`src/rtl/window3x3_gen_pkg.sv`:
```
// Pixel-pipe shared constants: default pixel/line geometry and the tap ordering
// of the nine-operand (c1..c9) interface.
package window3x3_gen_pkg;

  localparam int PP_DATA_W = 8;
  localparam int PP_LINE_W = 64;

  // Row-major tap indices: TAP_C1 is the oldest (top-left), TAP_C9 the newest pixel.
  localparam int TAP_C1 = 0;
  localparam int TAP_C2 = 1;
  localparam int TAP_C3 = 2;
  localparam int TAP_C4 = 3;
  localparam int TAP_C5 = 4;
  localparam int TAP_C6 = 5;
  localparam int TAP_C7 = 6;
  localparam int TAP_C8 = 7;
  localparam int TAP_C9 = 8;
  localparam int NUM_TAPS = 9;

endpackage

```
`src/rtl/window3x3_gen_line_buffer.sv`:
```
// Enable-gated delay line of LINE_W entries: dout is the sample written LINE_W
// enabled cycles ago. Storage is deliberately left uninitialised on reset.
module line_buffer #(
  parameter int DATA_W = 8,
  parameter int LINE_W = 64
) (
  input  logic              clk,
  input  logic              rst,
  input  logic              en,
  input  logic [DATA_W-1:0] din,
  output logic [DATA_W-1:0] dout
);

  localparam int PTR_W = (LINE_W > 1) ? $clog2(LINE_W) : 1;

  logic [DATA_W-1:0] mem [LINE_W];
  logic [PTR_W-1:0]  ptr;

  // Read-before-write at the same slot yields the value from one full line ago.
  assign dout = mem[ptr];

  always_ff @(posedge clk or negedge rst) begin
    if (!rst) begin
      ptr <= '0;
    end else if (en) begin
      ptr <= (ptr == PTR_W'(LINE_W - 1)) ? '0 : ptr + 1'b1;
    end
  end

  always_ff @(posedge clk) begin
    if (en) begin
      mem[ptr] <= din;
    end
  end

endmodule

```
`src/rtl/window3x3_gen.sv`:
```
// Sliding 3x3 neighbourhood generator: turns a raster pixel stream into nine
// row-major taps with a one-cycle out_valid pulse per complete in-frame window.
module window3x3_gen
  import window3x3_gen_pkg::*;
#(
  parameter int DATA_W = PP_DATA_W,
  parameter int LINE_W = PP_LINE_W
) (
  input  logic              clk,
  input  logic              rst,
  input  logic              in_valid,
  input  logic              in_sof,
  input  logic [DATA_W-1:0] in_data,
  output logic              out_valid,
  output logic [DATA_W-1:0] c1,
  output logic [DATA_W-1:0] c2,
  output logic [DATA_W-1:0] c3,
  output logic [DATA_W-1:0] c4,
  output logic [DATA_W-1:0] c5,
  output logic [DATA_W-1:0] c6,
  output logic [DATA_W-1:0] c7,
  output logic [DATA_W-1:0] c8,
  output logic [DATA_W-1:0] c9
);

  localparam int COL_W = (LINE_W > 1) ? $clog2(LINE_W) : 1;

  logic [COL_W-1:0]  col, col_cur, col_nxt;
  logic [1:0]        row, row_cur, row_nxt;
  logic [DATA_W-1:0] lb0_out, lb1_out;
  logic [DATA_W-1:0] win [NUM_TAPS];

  line_buffer #(.DATA_W(DATA_W), .LINE_W(LINE_W)) u_lb0 (
    .clk (clk),
    .rst (rst),
    .en  (in_valid),
    .din (in_data),
    .dout(lb0_out)
  );

  line_buffer #(.DATA_W(DATA_W), .LINE_W(LINE_W)) u_lb1 (
    .clk (clk),
    .rst (rst),
    .en  (in_valid),
    .din (lb0_out),
    .dout(lb1_out)
  );

  // Position of the pixel being accepted; sof overrides the running counters,
  // which also makes a restart on the last column win over the wrap.
  always_comb begin
    col_cur = in_sof ? '0 : col;
    row_cur = in_sof ? 2'd0 : row;
    col_nxt = col_cur + 1'b1;
    row_nxt = row_cur;
    if (col_cur == COL_W'(LINE_W - 1)) begin
      col_nxt = '0;
      row_nxt = (row_cur == 2'd2) ? 2'd2 : row_cur + 2'd1;
    end
  end

  always_ff @(posedge clk or negedge rst) begin
    if (!rst) begin
      col       <= '0;
      row       <= 2'd0;
      out_valid <= 1'b0;
      for (int i = 0; i < NUM_TAPS; i++) begin
        win[i] <= '0;
      end
    end else begin
      out_valid <= 1'b0;
      if (in_valid) begin
        col       <= col_nxt;
        row       <= row_nxt;
        out_valid <= (row_cur == 2'd2) && (col_cur >= COL_W'(2));
        win[TAP_C1] <= win[TAP_C2];
        win[TAP_C2] <= win[TAP_C3];
        win[TAP_C3] <= lb1_out;
        win[TAP_C4] <= win[TAP_C5];
        win[TAP_C5] <= win[TAP_C6];
        win[TAP_C6] <= lb0_out;
        win[TAP_C7] <= win[TAP_C8];
        win[TAP_C8] <= win[TAP_C9];
        win[TAP_C9] <= in_data;
      end
    end
  end

  assign c1 = win[TAP_C1];
  assign c2 = win[TAP_C2];
  assign c3 = win[TAP_C3];
  assign c4 = win[TAP_C4];
  assign c5 = win[TAP_C5];
  assign c6 = win[TAP_C6];
  assign c7 = win[TAP_C7];
  assign c8 = win[TAP_C8];
  assign c9 = win[TAP_C9];

endmodule

```
`config.mk`:
```
export PLATFORM = asap7
export DESIGN_NAME = window3x3_gen
export DESIGN_NICKNAME = d
export VERILOG_FILES = /design/src/rtl/window3x3_gen_pkg.sv /design/src/rtl/window3x3_gen_line_buffer.sv /design/src/rtl/window3x3_gen.sv
export SDC_FILE = /design/constraint.sdc
export NUM_CORES = 1
export LEC_CHECK = 0
export ABC_AREA = 1
export BUFFER_PORTS_ARGS = -buffer_cell BUFx2_ASAP7_75t_R
export CELL_PAD_IN_SITES_DETAIL_PLACEMENT = 0
export CELL_PAD_IN_SITES_GLOBAL_PLACEMENT = 1
export CORE_MARGIN = 1
export CORE_UTILIZATION = 40
export CORNER = BC
export DETAILED_ROUTE_END_ITERATION = 6
export PLACE_DENSITY_LB_ADDON = 0.1
export SLEW_MARGIN = 20
export SYNTH_ARGS = -nofsm -noshare
export SYNTH_HDL_FRONTEND = slang
export SYNTH_SLANG_ARGS = --single-unit
```
`constraint.sdc`:
```
# times in ps, capacitances in fF
create_clock -name clk -period 600 [get_ports clk]
set_input_delay 60 -clock clk [delete_from_list [all_inputs] [get_ports clk]]
set_output_delay 60 -clock clk [all_outputs]
set_load 2 [all_outputs]
```
* After elaboration in Yosys (flattened, before gate mapping) *
Memories as Yosys holds them, arrays and structs flattened. A register that Yosys moved wholly into a read port is not among the register bits.
Index checks and enable logic that the tools add are counted.
Widths: inputs -> output; s select.

word-level totals
  bits in registers = 85
  RAM bits = 1024
  input bits = 12
  output and inout bits = 73
  logic and storage cells = 36
  memories = 2

memory list
  name       words  bits a word  read ports  clocked after Yosys merged registers in  write ports  RTL line                         text
  u_lb0.mem  64     8            1           0                                        1            window3x3_gen_line_buffer.sv:16  logic [DATA_W-1:0] mem [LINE_W];
  u_lb1.mem  64     8            1           1                                        1            window3x3_gen_line_buffer.sv:16

cells by class
  add/sub/neg operators = 4
  order comparisons = 1
  equal/unequal tests = 4
  mux-type cells = 10
  reduce and logical (&&, ||, !) cells = 2

operators with widths
  operator             number
  $mux 6               4
  $add 6x1->6 const B  3
  $eq 6x6->1 const B   3
  $ge 6x2->1 const B   1
  $mux 2               3
  $mux 1               3
  $add 2x1->2 const B  1
  $eq 2x2->1 const B   1
  $logic_and 1x1->1    1
  $logic_not 1->1      1

* Longest topological paths before layout *
Gate-level depths: netlist of run 1.

  depth in word-level cells = 4
  gate-level depth with buffers = 14
  gate-level depth less buffers = 10

* By module *
Synthesis of run 1 repeated with hierarchy kept, for this count alone.

unflattened totals
  cell total of the unflattened synthesis = 6239
  area total of the unflattened synthesis = 813.141 µm²

by module, submodules not included
  module         times used  cells each  area an instance (µm²)  seq. area each (µm²)
  line_buffer    2           2935        379.357                 151.574
  window3x3_gen  1           369         54.427                  30.705

* Worst setup path before layout of run 1 *
No wires, ideal clock.

  path kind = register -> register
  from = register u_lb0.ptr[1]
  to = memory u_lb0.mem[13][5]
  setup time = 15.1 ps
  arrival time = 229.6 ps
  required time = 584.9 ps
  slack = 355.3 ps
  cell stages (with the launch flop) = 12
  buffers on the path = 5
  period minus slack after synthesis = 244.7 ps
  cells stage by stage = DFFASRHQNx1 > BUFx4f > BUFx6f > NAND2x2 > BUFx6f > INVx1 > AND3x1 > BUFx4f > NAND2x1 > BUFx3 > NAND2x1 > OA21x2

RTL lines
  element                 RTL line                         text
  from (decl)             window3x3_gen_line_buffer.sv:17  logic [PTR_W-1:0] ptr;
  from (signal assigned)  window3x3_gen_line_buffer.sv:26  ptr <= (ptr == PTR_W'(LINE_W - 1)) ? '0 : ptr + 1'b1;
  to (decl)               window3x3_gen_line_buffer.sv:16

Straight into the memory's write port.

* Worst setup path in the final report of run 1 *
  from = register u_lb0.ptr[0]
  to = memory u_lb1.mem[55][2]

between the ends
  word-level cells in the longest chain between the ends = 1

ends and longest elaborated chain
  element       RTL line
  $mem_v2 64x8  --
  to (decl)     window3x3_gen_line_buffer.sv:16

Every way passes these cells.

==> results of run 1 <==
[path summary, 6_finish.rpt]
path,to,slack (ps),cells past startpoint
worst max-delay path,u_lb1.mem[55][2]$_DFFE_PP_,132,11
worst min-delay path,c4[7]$_DFFE_PN0P_,13,4
worst max register to register,u_lb1.mem[55][2]$_DFFE_PP_,132,11
worst min register to register,col[2]$_DFFE_PN0P_,38,1
max in group asynchronous,c9[3]$_DFFE_PN0P_,517,5
min in group clk,col[2]$_DFFE_PN0P_,22,4
[cells by family after synthesis]
group	after synthesis
simple gates	1867
flops	1117
xor+xnor	9
compound gates	2490
buf+inv	1383
other cells	1
[stage by stage]
stage | cell area [um^2] | util, %
global route | 882.6 | 40.88
finish | 882.6 | 40.88
floorplan | 870.8 | -
CTS | 880.8 | 40.79
global placement | 843.5 | 39.06
detailed placement | 843.5 | 39.06
[Yosys cell counts]
master,count,area share (%)
NAND2x1_ASAP7_75t_R,1201,12
DFFHQNx1_ASAP7_75t_R,1024,34
AO21x1_ASAP7_75t_R,908,9.2
OAI21x1_ASAP7_75t_R,803,11
INVx1_ASAP7_75t_R,768,3.9
NOR2x1_ASAP7_75t_R,472,4.8
BUFx2_ASAP7_75t_R,415,3.5
AOI21x1_ASAP7_75t_R,306,4.1
OA21x2_ASAP7_75t_R,209,2.5
AOI22x1_ASAP7_75t_R,145,2.4
OAI22x1_ASAP7_75t_R,94,1.6
DFFASRHQNx1_ASAP7_75t_R,93,4.1
AND2x2_ASAP7_75t_R,84,0.85
BUFx12f_ASAP7_75t_R,74,2.2
BUFx3_ASAP7_75t_R,65,0.66
AND3x1_ASAP7_75t_R,33,0.33
BUFx6f_ASAP7_75t_R,25,0.42
OR2x2_ASAP7_75t_R,23,0.23
OA22x2_ASAP7_75t_R,20,0.34
NAND2x2_ASAP7_75t_R,18,0.30
BUFx4f_ASAP7_75t_R,14,0.19
BUFx5_ASAP7_75t_R,12,0.16
NAND3x1_ASAP7_75t_R,10,0.19
NOR3x1_ASAP7_75t_R,7,0.13
OR4x1_ASAP7_75t_R,7,0.082
XOR2x2_ASAP7_75t_R,7,0.13
AND4x1_ASAP7_75t_R,5,0.059
BUFx4_ASAP7_75t_R,4,0.047
AOI211x1_ASAP7_75t_R,3,0.061
BUFx8_ASAP7_75t_R,3,0.061
OR3x1_ASAP7_75t_R,3,0.030
INVx2_ASAP7_75t_R,2,0.013
NOR2x2_ASAP7_75t_R,2,0.034
OR5x1_ASAP7_75t_R,2,0.027
XNOR2x2_ASAP7_75t_R,2,0.037
AOI221x1_ASAP7_75t_R,1,0.024
INVx3_ASAP7_75t_R,1,0.0084
OA211x2_ASAP7_75t_R,1,0.013
TIEHIx1_ASAP7_75t_R,1,0.0050
[layer usage]
metal / vias to the layer above / wire [um]
M1: 21600 / -
M6: 0 / 0
M7: - / 0
M4: 235 / 1114
M3: 2058 / 11650
M5: 0 / 336
M2: 33070 / 9775
[layout make-up]
| cell class | count | share of cell area [%] |
|---|---|---|
| multi-input cells | 4366 | 49.56 |
| flip-flops and latches | 1117 | 37.83 |
| clock buffers | 99 | 3.902 |
| inverters | 771 | 3.851 |
| repair buffers | 245 | 2.668 |
| well taps | 431 | 1.424 |
| tie cells | 93 | 0.4609 |
| clock inverters | 22 | 0.3073 |
[worst max-delay path: stages, from the launching register on]
cell                     delay [ps]
DFFASRHQNx1_ASAP7_75t_R          75
BUFx6f_ASAP7_75t_R               32
BUFx16f_ASAP7_75t_R              40
NAND2x1_ASAP7_75t_R              29
AOI21x1_ASAP7_75t_R              13
OAI21x1_ASAP7_75t_R              19
AOI21x1_ASAP7_75t_R              22
OAI21x1_ASAP7_75t_R              21
NAND2x2_ASAP7_75t_R              31
BUFx3_ASAP7_75t_R                52
OAI21x1_ASAP7_75t_R              18
NAND2x1_ASAP7_75t_R               8
[power groups by stage]
stage               registers (uW)  clock network, uW  logic [uW]
global placement              5460                  0        7920
global route                  5400               2970        8300
detailed placement            5450                  0        7930
floorplan                     5350                  0        7520
CTS                           5350               2890        7950
finish                        5350               2860        7960
==> results by stage, run 1 <==
CTS:
- For this design, the CTS-stage hold fixing added 2 buffers.
- The H-tree was split into 3 levels.
- The CTS buffer count is 66.
- Buffers added to address setup during post-CTS repair amount to 0.
- Clock-pin slew was measured on the worst setup and hold paths at approximately 13 ps.
- Clock tree synthesis found a total of 1117 sinks.
- CTS placed an instance of BUFx16f_ASAP7_75t_R at the clock tree root.
- The worst-skew pair later-pin latency is 83 ps.
- The post-CTS resize count is 0.
- TritonCTS built the clock tree.
- The worst-case clock buffer depth is 3.

Logic synthesis:
- The share of the yosys chip area belonging to registers is 38.52%.
- The number of distinct standard cells referenced by the synthesized netlist is 39.
- The number of standard cells after synthesis is 6867.
- The area share of and/or/nand/nor cells after synthesis is about a fifth.
- Of the total synthesized cell area, the portion taken by full adders, half adders and majority gates is 0%.
- For this run, the number of Yosys warnings is 1.
- The xor/xnor cell area share of the yosys netlist is 0.1665%.
- The cell area that synthesis handed to floorplanning was approximately 870 um^2.
- The post-synthesis average cell area is roughly 0.13 um^2.
- The number of register bits inferred by synthesis is about 1100.
- Summing the areas of all compound-gate instances in the mapped netlist gives 31.00% of the synthesized area.
- The largest family of logic cells by synthesized area is compound AO/OA/AOI/OAI gates.

Global routing:
- After global routing, the most crowded layer is M2.
- Entering global routing, the biggest net connects 93 pins.
- The global routing usage on M4 is 1.477%.
- The first-pass GRT wire length is 32.73 mm.
- The M3 track utilization from global routing is 24.34%.
- The M2 track demand over resource in global routing is between 20% and 30%.
- The residual overflow from global routing is 0.
- For this run, the total global-route usage over all layers was measured as 11.35%.
- The number of global-route vias before repair came to between 40000 and 50000.

Cells and area:
- The library cells used most frequently in the layout, excluding fill and tap cells, are NAND2x1_ASAP7_75t_R, DFFHQNx1_ASAP7_75t_R, AO21x1_ASAP7_75t_R.
- In the final layout, the registers with the most flip-flops are u_lb0.mem: 512 flops, u_lb1.mem: 512 flops.
- The area used by multi-input combinational logic is 437.4 um^2.
- After the flow finishes, the layout carries non-filler instances totaling just over 7000.
- The most common cell after layout, fill and taps aside is NAND2x1_ASAP7_75t_R.
- In the final design database the tool counted about 6700 nets.
- The repair_antennas step left the layout with diodes totalling 0.
- The area growth from synthesis to layout is 1.823%.
- The share of layout cells above drive strength 1 is 11.47%.
- The layout filler cell count is about 11000.
- The register area is 333.9 um^2.

Min path:
- The worst min-delay path category is input port to asynchronous set/reset pin.

Power and ir drop:
- Net switching is 42.99% of the power.
- The internal power component is 9217 uW.
- The net switching power is 6951 uW.
- The power per cell area is 18320 mW/mm^2.
- In this run the static leakage power is approximately 0.54 uW.
- The power after layout is between 15000 and 20000 uW.
- Combinational cells account for between 40% and 50% of the total power.
- Per report_power, the clock group accounts for 17.7% of the total.
- VDD sags by at most 0.005937 V.
- The share of power burned in registers is 33.1%.

Placed design:
- The number of placed instances, taps included, is 7013.
- The HPWL after detailed placement is ~14 mm.
- The final weighted congestion in routability-driven placement is 0.5564.
- The worst setup slack after placement is 151.4 ps.
- The quantity of I/O buffers inserted on ports is 84.

Floorplanning:
- In this run the vertical extent of the chip is 48.55 um.
- During I/O placement, the number of pins put on the boundary was 85.
- The initial utilization of the core area, before any placement, comes to 40.14%.
- The die boundary width is 48.55 um.
- The number of placement rows is 172.
- The die covers between 0.002 and 0.0025 mm^2.
- The floorplan step defined a core boundary enclosing roughly 0.0022 mm^2.

Detailed routing:
- The number of DRC violations after detailed-routing iteration 0 is 983.
- The final routed wire length divided by cell count is 3.202 um.
- Detailed routing inserted a total of 56960 vias.
- The DRC violations left is 0.
- The remaining number of nets flagged by the antenna check after routing is 0.
- The average via count per standard cell is ~8.0.
- The total routed wirelength is around 23 mm.
- The count of TritonRoute iterations in the first routing pass is 4.

Setup path:
- The start point of the critical path is u_lb0.ptr[0]$_DFFE_PN0P_.
- The endpoint type of the worst setup path is a register.
- In this run the critical register-to-register path is launched from u_lb0.ptr[0]$_DFFE_PN0P_.
- The critical path data required time is 669 ps.
- For the worst setup path, the data arrival time is 537 ps.
- Of all nets on the critical path, the largest fanout is 56.
- The worst setup path is launched from a register.
- The critical path class is register to register.

Timing:
- The slew at the pin closest to its max-slew limit is 246.4 ps.
- The number of max-slew violations in the final report is 0.
- The top achievable clock speed is 2.138 GHz.
- The final-layout worst hold slack is 12.96 ps.
- Setup repair after global routing left no endpoint under its margin.
- The minimum setup slack in the final design is 132.3 ps.
- The aggregate negative setup slack is 0 ps.
- The final clock period utilization by the worst path is 77.95%.
- Clock skew on the completed layout was measured at 14.15 ps.
- The number of hold violations in the final report is 0.
- The final critical delay including setup and external delays is 467.7 ps.
- The max-slew headroom at the worst pin is 23.01%.
- The total of endpoints with negative setup slack in the final report is 0.

Run status:
- The flow ran to the end, and the final reports show no timing, DRC or antenna violations.

Run:
- Max-cap violations in this run came to 0.
Power figures use the tool's default switching activity.
==> run 2, diff against run 1 <==
ABC_AREA = 0   (was 1)
clock period = 390 ps   (was 600 ps; I/O delays follow)
==> run 2 against run 1 <==
Clock power is 43% higher. Wire length is 17% lower. Worst setup slack worse by 130 ps. Combinational power is 38% higher. Cell count is 14% lower. Via count is 12% lower. Sequential power is 68% higher. Global-route usage is 0.61 points lower. Synthesized cell count is 16% lower. Largest cell class unchanged. Highest routed layer is now M7.
==> results by stage, run 2 <==
Logic synthesis:
- The share of the Yosys chip area taken by registers is 44.19%.
- The fraction of post-synthesis cell area in the top cell type by area is 39.52%.
- The post-synthesis average cell area is 0.1306 um^2.
- Synthesis instantiated 44 different standard cells from the library.
- The share of flip-flops with an asynchronous set or reset after synthesis is 8.326%.
- For this run, the number of Yosys warnings is 1.
- By count the netlist is led by DFFHQNx1_ASAP7_75t_R, AO21x1_ASAP7_75t_R, NAND2x1_ASAP7_75t_R.
- The biggest area consumer among synthesized cells is DFFHQNx1_ASAP7_75t_R.
- After synthesis, the cell types taking the most area are DFFHQNx1_ASAP7_75t_R, AO21x1_ASAP7_75t_R, OA21x2_ASAP7_75t_R.
- Yosys instantiated no cell more often than DFFHQNx1_ASAP7_75t_R.
- Synthesis inferred 1117 register bits.
- The most used flip-flop cell after synthesis is DFFHQNx1_ASAP7_75t_R.
- The number of standard cells after synthesis is 5784.
- The post-synth design cell area is approximately 760 um^2.

Floorplanning:
- The die outline area is 0.002067 mm^2.
- The total I/O pin count is 85.
- The initialized floorplan defines between 150 and 200 standard-cell rows.
- The core region is 0.001876 mm^2.
- The effective utilization at floorplan is 40.28%.
- The die is 45.46 um wide.
- The die boundary height is 45.46 um.

Setup path:
- The kind of launch point of the worst setup path is a register.
- Of all nets on the critical path, the largest fanout is 103.
- The critical path data required time is 453 ps.
- Traced cell by cell, the critical path runs through BUFx6f -> BUFx24 -> NAND2x1 -> OA211x2 -> OAI21x1 -> AND3x1 -> OAI21x1 -> AND4x2 -> BUFx6f -> OA21x2.
- The endpoint arrival time on the critical path is ~450 ps.
- The slowest stage of the critical path belongs to the cell DFFASRHQNx1_ASAP7_75t_R.
- On the critical path the largest part of the delay comes from simple AND/OR/NAND/NOR gates.
- For this run, the slowest stage of the critical path takes 58 ps.
- The worst setup path is captured at a register.
- The critical path class is register to register.
- The count of buffer and inverter cells on the critical path is 3.

Run status:
- The flow ran to the end, and the final reports show no timing, DRC or antenna violations.

CTS:
- The H-tree was split into 2 levels.
- The worst-case clock buffer depth is 3.
- The total number of clock tree sinks is 1117.
- The clock tree root driver cell is BUFx16f_ASAP7_75t_R.
- Clock tree synthesis inserted a total of 60 buffers.
- The later pin in the worst-skew pair is clocked with a latency of 84 ps.
- TritonCTS built the clock tree.
- Clock-pin slew was measured on the worst setup and hold paths at about 14 ps.

Timing:
- The minimum setup slack in the final design is between 2 and 3 ps.
- The top achievable clock speed is 2.582 GHz.
- The number of max-slew violations in the final report is 0.
- The final clock period utilization by the worst path is slightly below 100%.
- Measured against its own limit, the worst slew margin works out to 32.41%.
- The final critical delay including setup and external delays is 387.4 ps.
- The worst clock skew is 14.20 ps.
- Setup violations remaining at the end of the flow were counted as 0.
- Setup repair after global routing left no endpoint under its margin.
- At the pin with the least slew margin, the transition time is 216.3 ps.
- The number of hold violations in the final report is 0.
- After routing, the total negative slack on setup checks comes to 0 ps.

Detailed routing:
- The remaining number of nets flagged by the antenna check after routing is 0.
- The final routed wire length divided by cell count is 3.116 um.
- The final layout contains routed wiring with a total length of 19.09 mm.
- The DRC violations left is 0.
- The average via count per standard cell is 8.183.
- The number of DRC violations after detailed-routing iteration 0 is 929.
- The first TritonRoute pass finished after 5 iterations.
- Detailed routing inserted a total of 50140 vias.

Cells and area:
- After routing the design area is 788.0 um^2.
- The area added between synthesis and finish is 4.301%.
- The top cell types in the final layout, fill and taps aside, are DFFHQNx1_ASAP7_75t_R, AO21x1_ASAP7_75t_R, NAND2x1_ASAP7_75t_R.
- After filler insertion, the fill cell instance count of the layout stands at 9510.
- The final layout contains 5689 nets.
- The count of antenna diodes in the layout is 0.
- The library cell used most frequently in the layout, excluding fill and tap cells, is DFFHQNx1_ASAP7_75t_R.
- The share of layout cells above drive strength 1 is 27.73%.
- In the final layout, the registers with the most flip-flops are u_lb0.mem: 512 flops, u_lb1.mem: 512 flops.
- The final instance count without filler cells is 6127.

Power and ir drop:
- The net switching power is just under 9000 uW.
- VDD sags by at most about 0.017 V.
- The share of power burned in registers is 37.3%.
- Of the total power, the clock network draws between 15 and 20%.
- Per report_power, the combinational group accounts for 45.7% of the total.
- In this run the power density over the cells is ~30000 mW/mm^2.
- Net switching is 35.99% of the power.
- The power after layout is 24060 uW.
- The leakage dissipation is around 0.49 uW.
- Internal power comes to 15400 uW.

Placed design:
- The quantity of I/O buffers inserted on ports is between 80 and 90.
- The worst setup slack after placement is 40.57 ps.
- Once detailed placement completed, the half-perimeter wirelength came to ~12 mm.
- The placement-stage cell area is 753.0 um^2.
- The number of placed instances, taps included, is 5999.
- Routability-driven placement finished with a final weighted congestion of 0.5589.

Global routing:
- The global routing usage summed across all routing layers is 10.74%.
- The residual overflow from global routing is 0.
- The largest net degree at the start of global routing is 111.
- The number of global-route vias before repair is 43160.
- The first global-routing pass estimated 27.51 mm of wire.

Min path:
- The worst min-delay path category is input port to register.

Run:
- The number of maximum-capacitance violations is 0.
run 2: cell count changes in the layout (fill, tap and decap cells not counted), moves of 61 or more:
| cell | previous run | this run |
|---|---|---|
| INVx1_ASAP7_75t_R | 757 | 353 |
| OA21x2_ASAP7_75t_R | 209 | 620 |
| AOI22x1_ASAP7_75t_R | 145 | 5 |
| AOI21x1_ASAP7_75t_R | 306 | 32 |
| NAND2x1_ASAP7_75t_R | 1185 | 699 |
| AND2x2_ASAP7_75t_R | 83 | 198 |
| OAI22x1_ASAP7_75t_R | 94 | 33 |
| NOR2x1_ASAP7_75t_R | 468 | 622 |
| OR3x1_ASAP7_75t_R | 3 | 83 |
| AO21x1_ASAP7_75t_R | 908 | 808 |
| OA211x2_ASAP7_75t_R | 1 | 267 |
| AND3x1_ASAP7_75t_R | 29 | 102 |
| OAI21x1_ASAP7_75t_R | 803 | 67 |
run 2: through the flow:
step,hold slack (ps),utilization (%)
6_report,14.23,42.02
5_1_grt,6.925,42.02
4_1_cts,1.031,41.99
3_5_place_dp,43.76,40.15
3_3_place_gp,43.78,40.15
2_1_floorplan,22.10,-
run 2: tightest hold or removal path, cell delays in order:
cell	delay, ps
BUFx2_ASAP7_75t_R	12
BUFx3_ASAP7_75t_R	24
XNOR2x2_ASAP7_75t_R	25
run 2: cells by family after synthesis:
logic type / count (synthesis) / synth area share (%)
AOI/OAI and AO/OA: 1961 / 26.78
xor gates and xnor gates: 9 / 0.1910
buffers and inverters: 886 / 7.717
DFF: 1117 / 44.19
other: 1 / 0.005789
and+or+nand+nor: 1810 / 21.12
run 2: cell type report:
type	instances	area [um^2]	area share [%]
multi-input cells	3780	363.7	46.15
flip-flops and latches	1117	333.9	42.37
clock buffers	93	31.89	4.046
repair buffers	267	25.53	3.240
inverters	358	15.78	2.002
well taps	401	11.69	1.484
tie cells	93	4.068	0.5162
clock inverters	18	1.560	0.1980
run 2: worst paths after layout:
check	start	endpoint	slack [ps]	cells past startpoint
worst max-delay path	u_lb0.ptr[1]$_DFFE_PN0P_	u_lb1.mem[35][6]$_DFFE_PP_	3	10
worst min-delay path	in_valid	u_lb0.ptr[0]$_DFFE_PN0P_	14	3
worst max register to register	u_lb0.ptr[1]$_DFFE_PN0P_	u_lb1.mem[35][6]$_DFFE_PP_	3	10
worst min register to register	c2[6]$_DFFE_PN0P_	c1[6]$_DFFE_PN0P_	43	2
max in group asynchronous	rst	c1[4]$_DFFE_PN0P_	301	6
min in group asynchronous	rst	c7[6]$_DFFE_PN0P_	24	6
run 2: repair_timing:
| action | CTS | global route |
|---|---|---|
| gates resized for setup | 0 | 2 |
| endpoints found under the setup margin | 0 | 176 |
| setup buffers | 0 | 0 |
| hold buffers | 16 | 0 |
| hold endpoints to repair | 72 | 0 |
run 2: power by group through the flow:
stage | Sequential, uW | Clock [uW] | Combinational [uW]
final | 8970 | 4090 | 11000
after CTS | 8980 | 4140 | 11000
after detailed placement | 9130 | 0 | 11000
after floorplan | 8960 | 0 | 9670
after global placement | 9140 | 0 | 11000
after global routing | 9070 | 4260 | 11500
run 2: metal layers:
metal / global-route usage, % / up-vias / routed length, um / part of all wire (%)
M1: - / 19010 / - / -
M2: 26.64 / 29060 / 8378 / 44
M3: 22.46 / 1831 / 9402 / 49
M4: 1.255 / 228 / 888 / 4.7
M5: 1.763 / 2 / 418 / 2.2
M6: 0 / 2 / 0 / 0
M7: 0 / - / 1 / 0.0052
==> run 3, diff against run 2 <==
ABC_AREA = 1   (was 0)
GPL_TIMING_DRIVEN = 0   (was default)
PLACE_DENSITY = 0.76   (was default)
PLACE_DENSITY_LB_ADDON = default   (was 0.1)
==> run 3 against run 2 <==
Design area increased by 18%. Sequential share of layout area decreased by 6.3 points. Wire length increased by 38%. Flip-flop and latch count unchanged. Die area increased by 14%. Highest routed layer is now M6. Largest cell class unchanged. Global-route usage increased by 2.2 points. Utilization increased by 0.87 points. Worst setup slack improved by 39 ps. Cell count increased by 24%. Sequential power decreased by 8.8%.
==> results by stage, run 3 (synthesized netlist as in run 1, its figures left out) <==
Timing:
- The total of endpoints with negative setup slack in the final report is 0.
- The number of max-slew violations in the final report is 0.
- Setup repair after global routing left no endpoint under its margin.
- In this run the tightest slew margin relative to its limit is approximately 62%.
- The top achievable clock speed is 2.873 GHz.
- The aggregate negative setup slack is 0 ps.
- The number of hold violations in the final report is 0.
- The worst clock skew is 13.10 ps.
- The final critical delay including setup and external delays is between 300 and 400 ps.
- The worst path uses 89.24% of the clock period.
- The slew at the pin closest to its max-slew limit is approximately 120 ps.

Detailed routing:
- Dividing the detail-routed wire length by the instance count gives about 3.5 um.
- The remaining number of nets flagged by the antenna check after routing is 0.
- The number of DRC violations after detailed-routing iteration 0 is 1137.
- The count of TritonRoute iterations in the first routing pass is 4.
- The average via count per standard cell is between 8 and 9.
- For this run, design rule violations remaining after detail routing come to 0.
- The routed layout has between 60000 and 70000 vias.
- The total routed wirelength is 26.28 mm.

Setup path:
- The startpoint of the lowest-slack register-to-register path is u_lb1.ptr[1]$_DFFE_PN0P_.
- The worst setup path is captured at a register.
- The maximum net fanout on the critical path is 10.
- The worst register-to-register path ends at c3[1]$_DFFE_PN0P_.
- STA puts the critical path data required time at 455 ps.
- The count of cells along the worst register-to-register path is 11.
- The flop-to-flop setup slack is 42 ps.
- For the worst setup path, the data arrival time is 413 ps.
- STA classifies the critical path startpoint as a register.
- The critical path class is register to register.

Global routing:
- Entering global routing, the biggest net connects 42 pins.
- The number of global-route vias before repair is 53300.
- Global routing consumed, over all layers together, 12.92% of the routing resources.
- The first-pass GRT wire length is 36.37 mm.
- The residual overflow from global routing is 0.

Run:
- The number of maximum-capacitance violations is 0.

Cells and area:
- The end-of-flow core utilization is between 40% and 50%.
- The largest registers in the layout are u_lb0.mem: 512 flops, u_lb1.mem: 512 flops.
- In the layout the commonest cells are NAND2x1_ASAP7_75t_R, DFFHQNx1_ASAP7_75t_R, AO21x1_ASAP7_75t_R.
- The area added between synthesis and finish is 6.838%.
- The count of antenna diodes in the layout is 0.
- Of the cells placed in the final design, the portion with a size suffix greater than 1 is 16.71%.
- The layout filler cell count is 10620.
- The net count reported at finish is between 7000 and 8000.
- The library cell used most frequently in the layout, excluding fill and tap cells, is NAND2x1_ASAP7_75t_R.

CTS:
- In this run, post-CTS repair resized a total of 0 instances.
- The tree built by TritonCTS fans out to ~1100 sinks.
- The worst-skew pair later-pin latency is 83 ps.
- TritonCTS built the clock tree.
- Hold repair after CTS inserted 26 buffers.
- The number of H-tree levels is 2.
- TritonCTS created between 50 and 60 clock buffers.
- The clock tree root driver cell is BUFx16f_ASAP7_75t_R.
- Buffers added to address setup during post-CTS repair amount to 0.
- The clock-pin transition on the worst setup and hold timing paths is between 15 and 20 ps.
- The longest clock path from root to sink contains 3 buffers.

Placed design:
- The quantity of I/O buffers inserted on ports is just over 80.
- The detailed placer's ending HPWL is 18.08 mm.
- The final weighted congestion in routability-driven placement is 0.6309.

Floorplanning:
- The total I/O pin count is 85.
- Once the floorplan was initialized, standard cells occupied 40.14% of the core.
- The die boundary height is 48.55 um.
- The die is about 50 um wide.
- The die outline area is 0.002357 mm^2.
- The floorplan step defined a core boundary enclosing 0.002159 mm^2.
- The number of placement rows is around 170.

Power and ir drop:
- The worst supply voltage drop on vdd is 0.009487 V.
- The power per cell area is 28640 mW/mm^2.
- The analysis attributes to cell leakage a power of 0.5822 uW.

Min path:
- The worst min-delay path startpoint is in_data[2].
- The worst hold path was traced through 4 stages.
- The min-delay analysis places its worst path in the category input port to register.
- The endpoint of the worst hold path is c9[2]$_DFFE_PN0P_.

Run status:
- The flow ran to the end, and the final reports show no timing, DRC or antenna violations.
==> run 3: changes by cell type in the layout (fill, tap and decap cells not counted), sizes merged, moves of 266 or more <==
cell   change
BUF      +452
AOI21    +274
NAND2    +515
OA211    -266
OA21     -411
OAI21    +736
INV      +411
==> run 3: cell type report <==
cell class	instances	area, um^2	area share, %
inverter	771	33.78	3.648
sequential	1117	333.9	36.05
clock inverter	18	2.304	0.2488
buffer	612	62.97	6.800
clock buffer	90	31.84	3.439
multi-input combinational	4366	436.1	47.10
tap	431	12.57	1.357
timing repair buffer	110	8.529	0.9210
tie	93	4.068	0.4393
==> run 3: per-stage QoR <==
step                      instance area (um^2)  worst slack [ps]  hold WS (ps)  total power (uW)  std cells
final                                    926.0             41.98         13.68             26520       7608
after global routing                     926.0             40.87         8.650             27040       7608
after CTS                                926.0             53.71         2.007             26350       7608
after detailed placement                 890.0             54.25         39.07             22310       7474
after global placement                   889.4             54.40         37.72             22250       7472
after floorplan                          870.8             145.3         22.10             19810       6959
==> run 3: how the worst max path moves through the flow <==
stage,from,to,slack [ps],cells past startpoint
floorplan,u_lb0.ptr[1]$_DFFE_PN0P_,u_lb0.mem[13][5]$_DFFE_PP_,145,11
global placement,u_lb1.ptr[1]$_DFFE_PN0P_,c3[1]$_DFFE_PN0P_,54,11
detailed placement,u_lb1.ptr[1]$_DFFE_PN0P_,c3[1]$_DFFE_PN0P_,54,11
CTS,u_lb1.ptr[1]$_DFFE_PN0P_,c3[1]$_DFFE_PN0P_,54,11
global route,u_lb1.ptr[1]$_DFFE_PN0P_,c3[1]$_DFFE_PN0P_,41,11
finish,u_lb1.ptr[1]$_DFFE_PN0P_,c3[1]$_DFFE_PN0P_,42,11
==> run 3: report_power, final <==
group	internal, uW	total, uW	switching [uW]
combinational	5300	14200	8880
sequential	7270	8180	910
clock	2480	4160	1680
==> run 3: critical path, stage by stage (launching register included) <==
cell                     delay, ps
DFFASRHQNx1_ASAP7_75t_R         51
BUFx3_ASAP7_75t_R               35
AND2x2_ASAP7_75t_R              22
BUFx2_ASAP7_75t_R               19
BUFx3_ASAP7_75t_R               31
BUFx2_ASAP7_75t_R               50
AOI22x1_ASAP7_75t_R             17
AOI21x1_ASAP7_75t_R             14
OAI21x1_ASAP7_75t_R             14
AOI21x1_ASAP7_75t_R             17
NOR2x1_ASAP7_75t_R              20
AOI21x1_ASAP7_75t_R             12
==> run 3: layer usage <==
metal  vias up  wire (um)  global-route usage, %
M7           -          0                      0
M6           0         27                      0
M5           9        749                  2.312
M4         437       2520                  2.721
M3        3917      13260                  27.64
M2       35750       9720                  29.90
M1       22530          -                      -
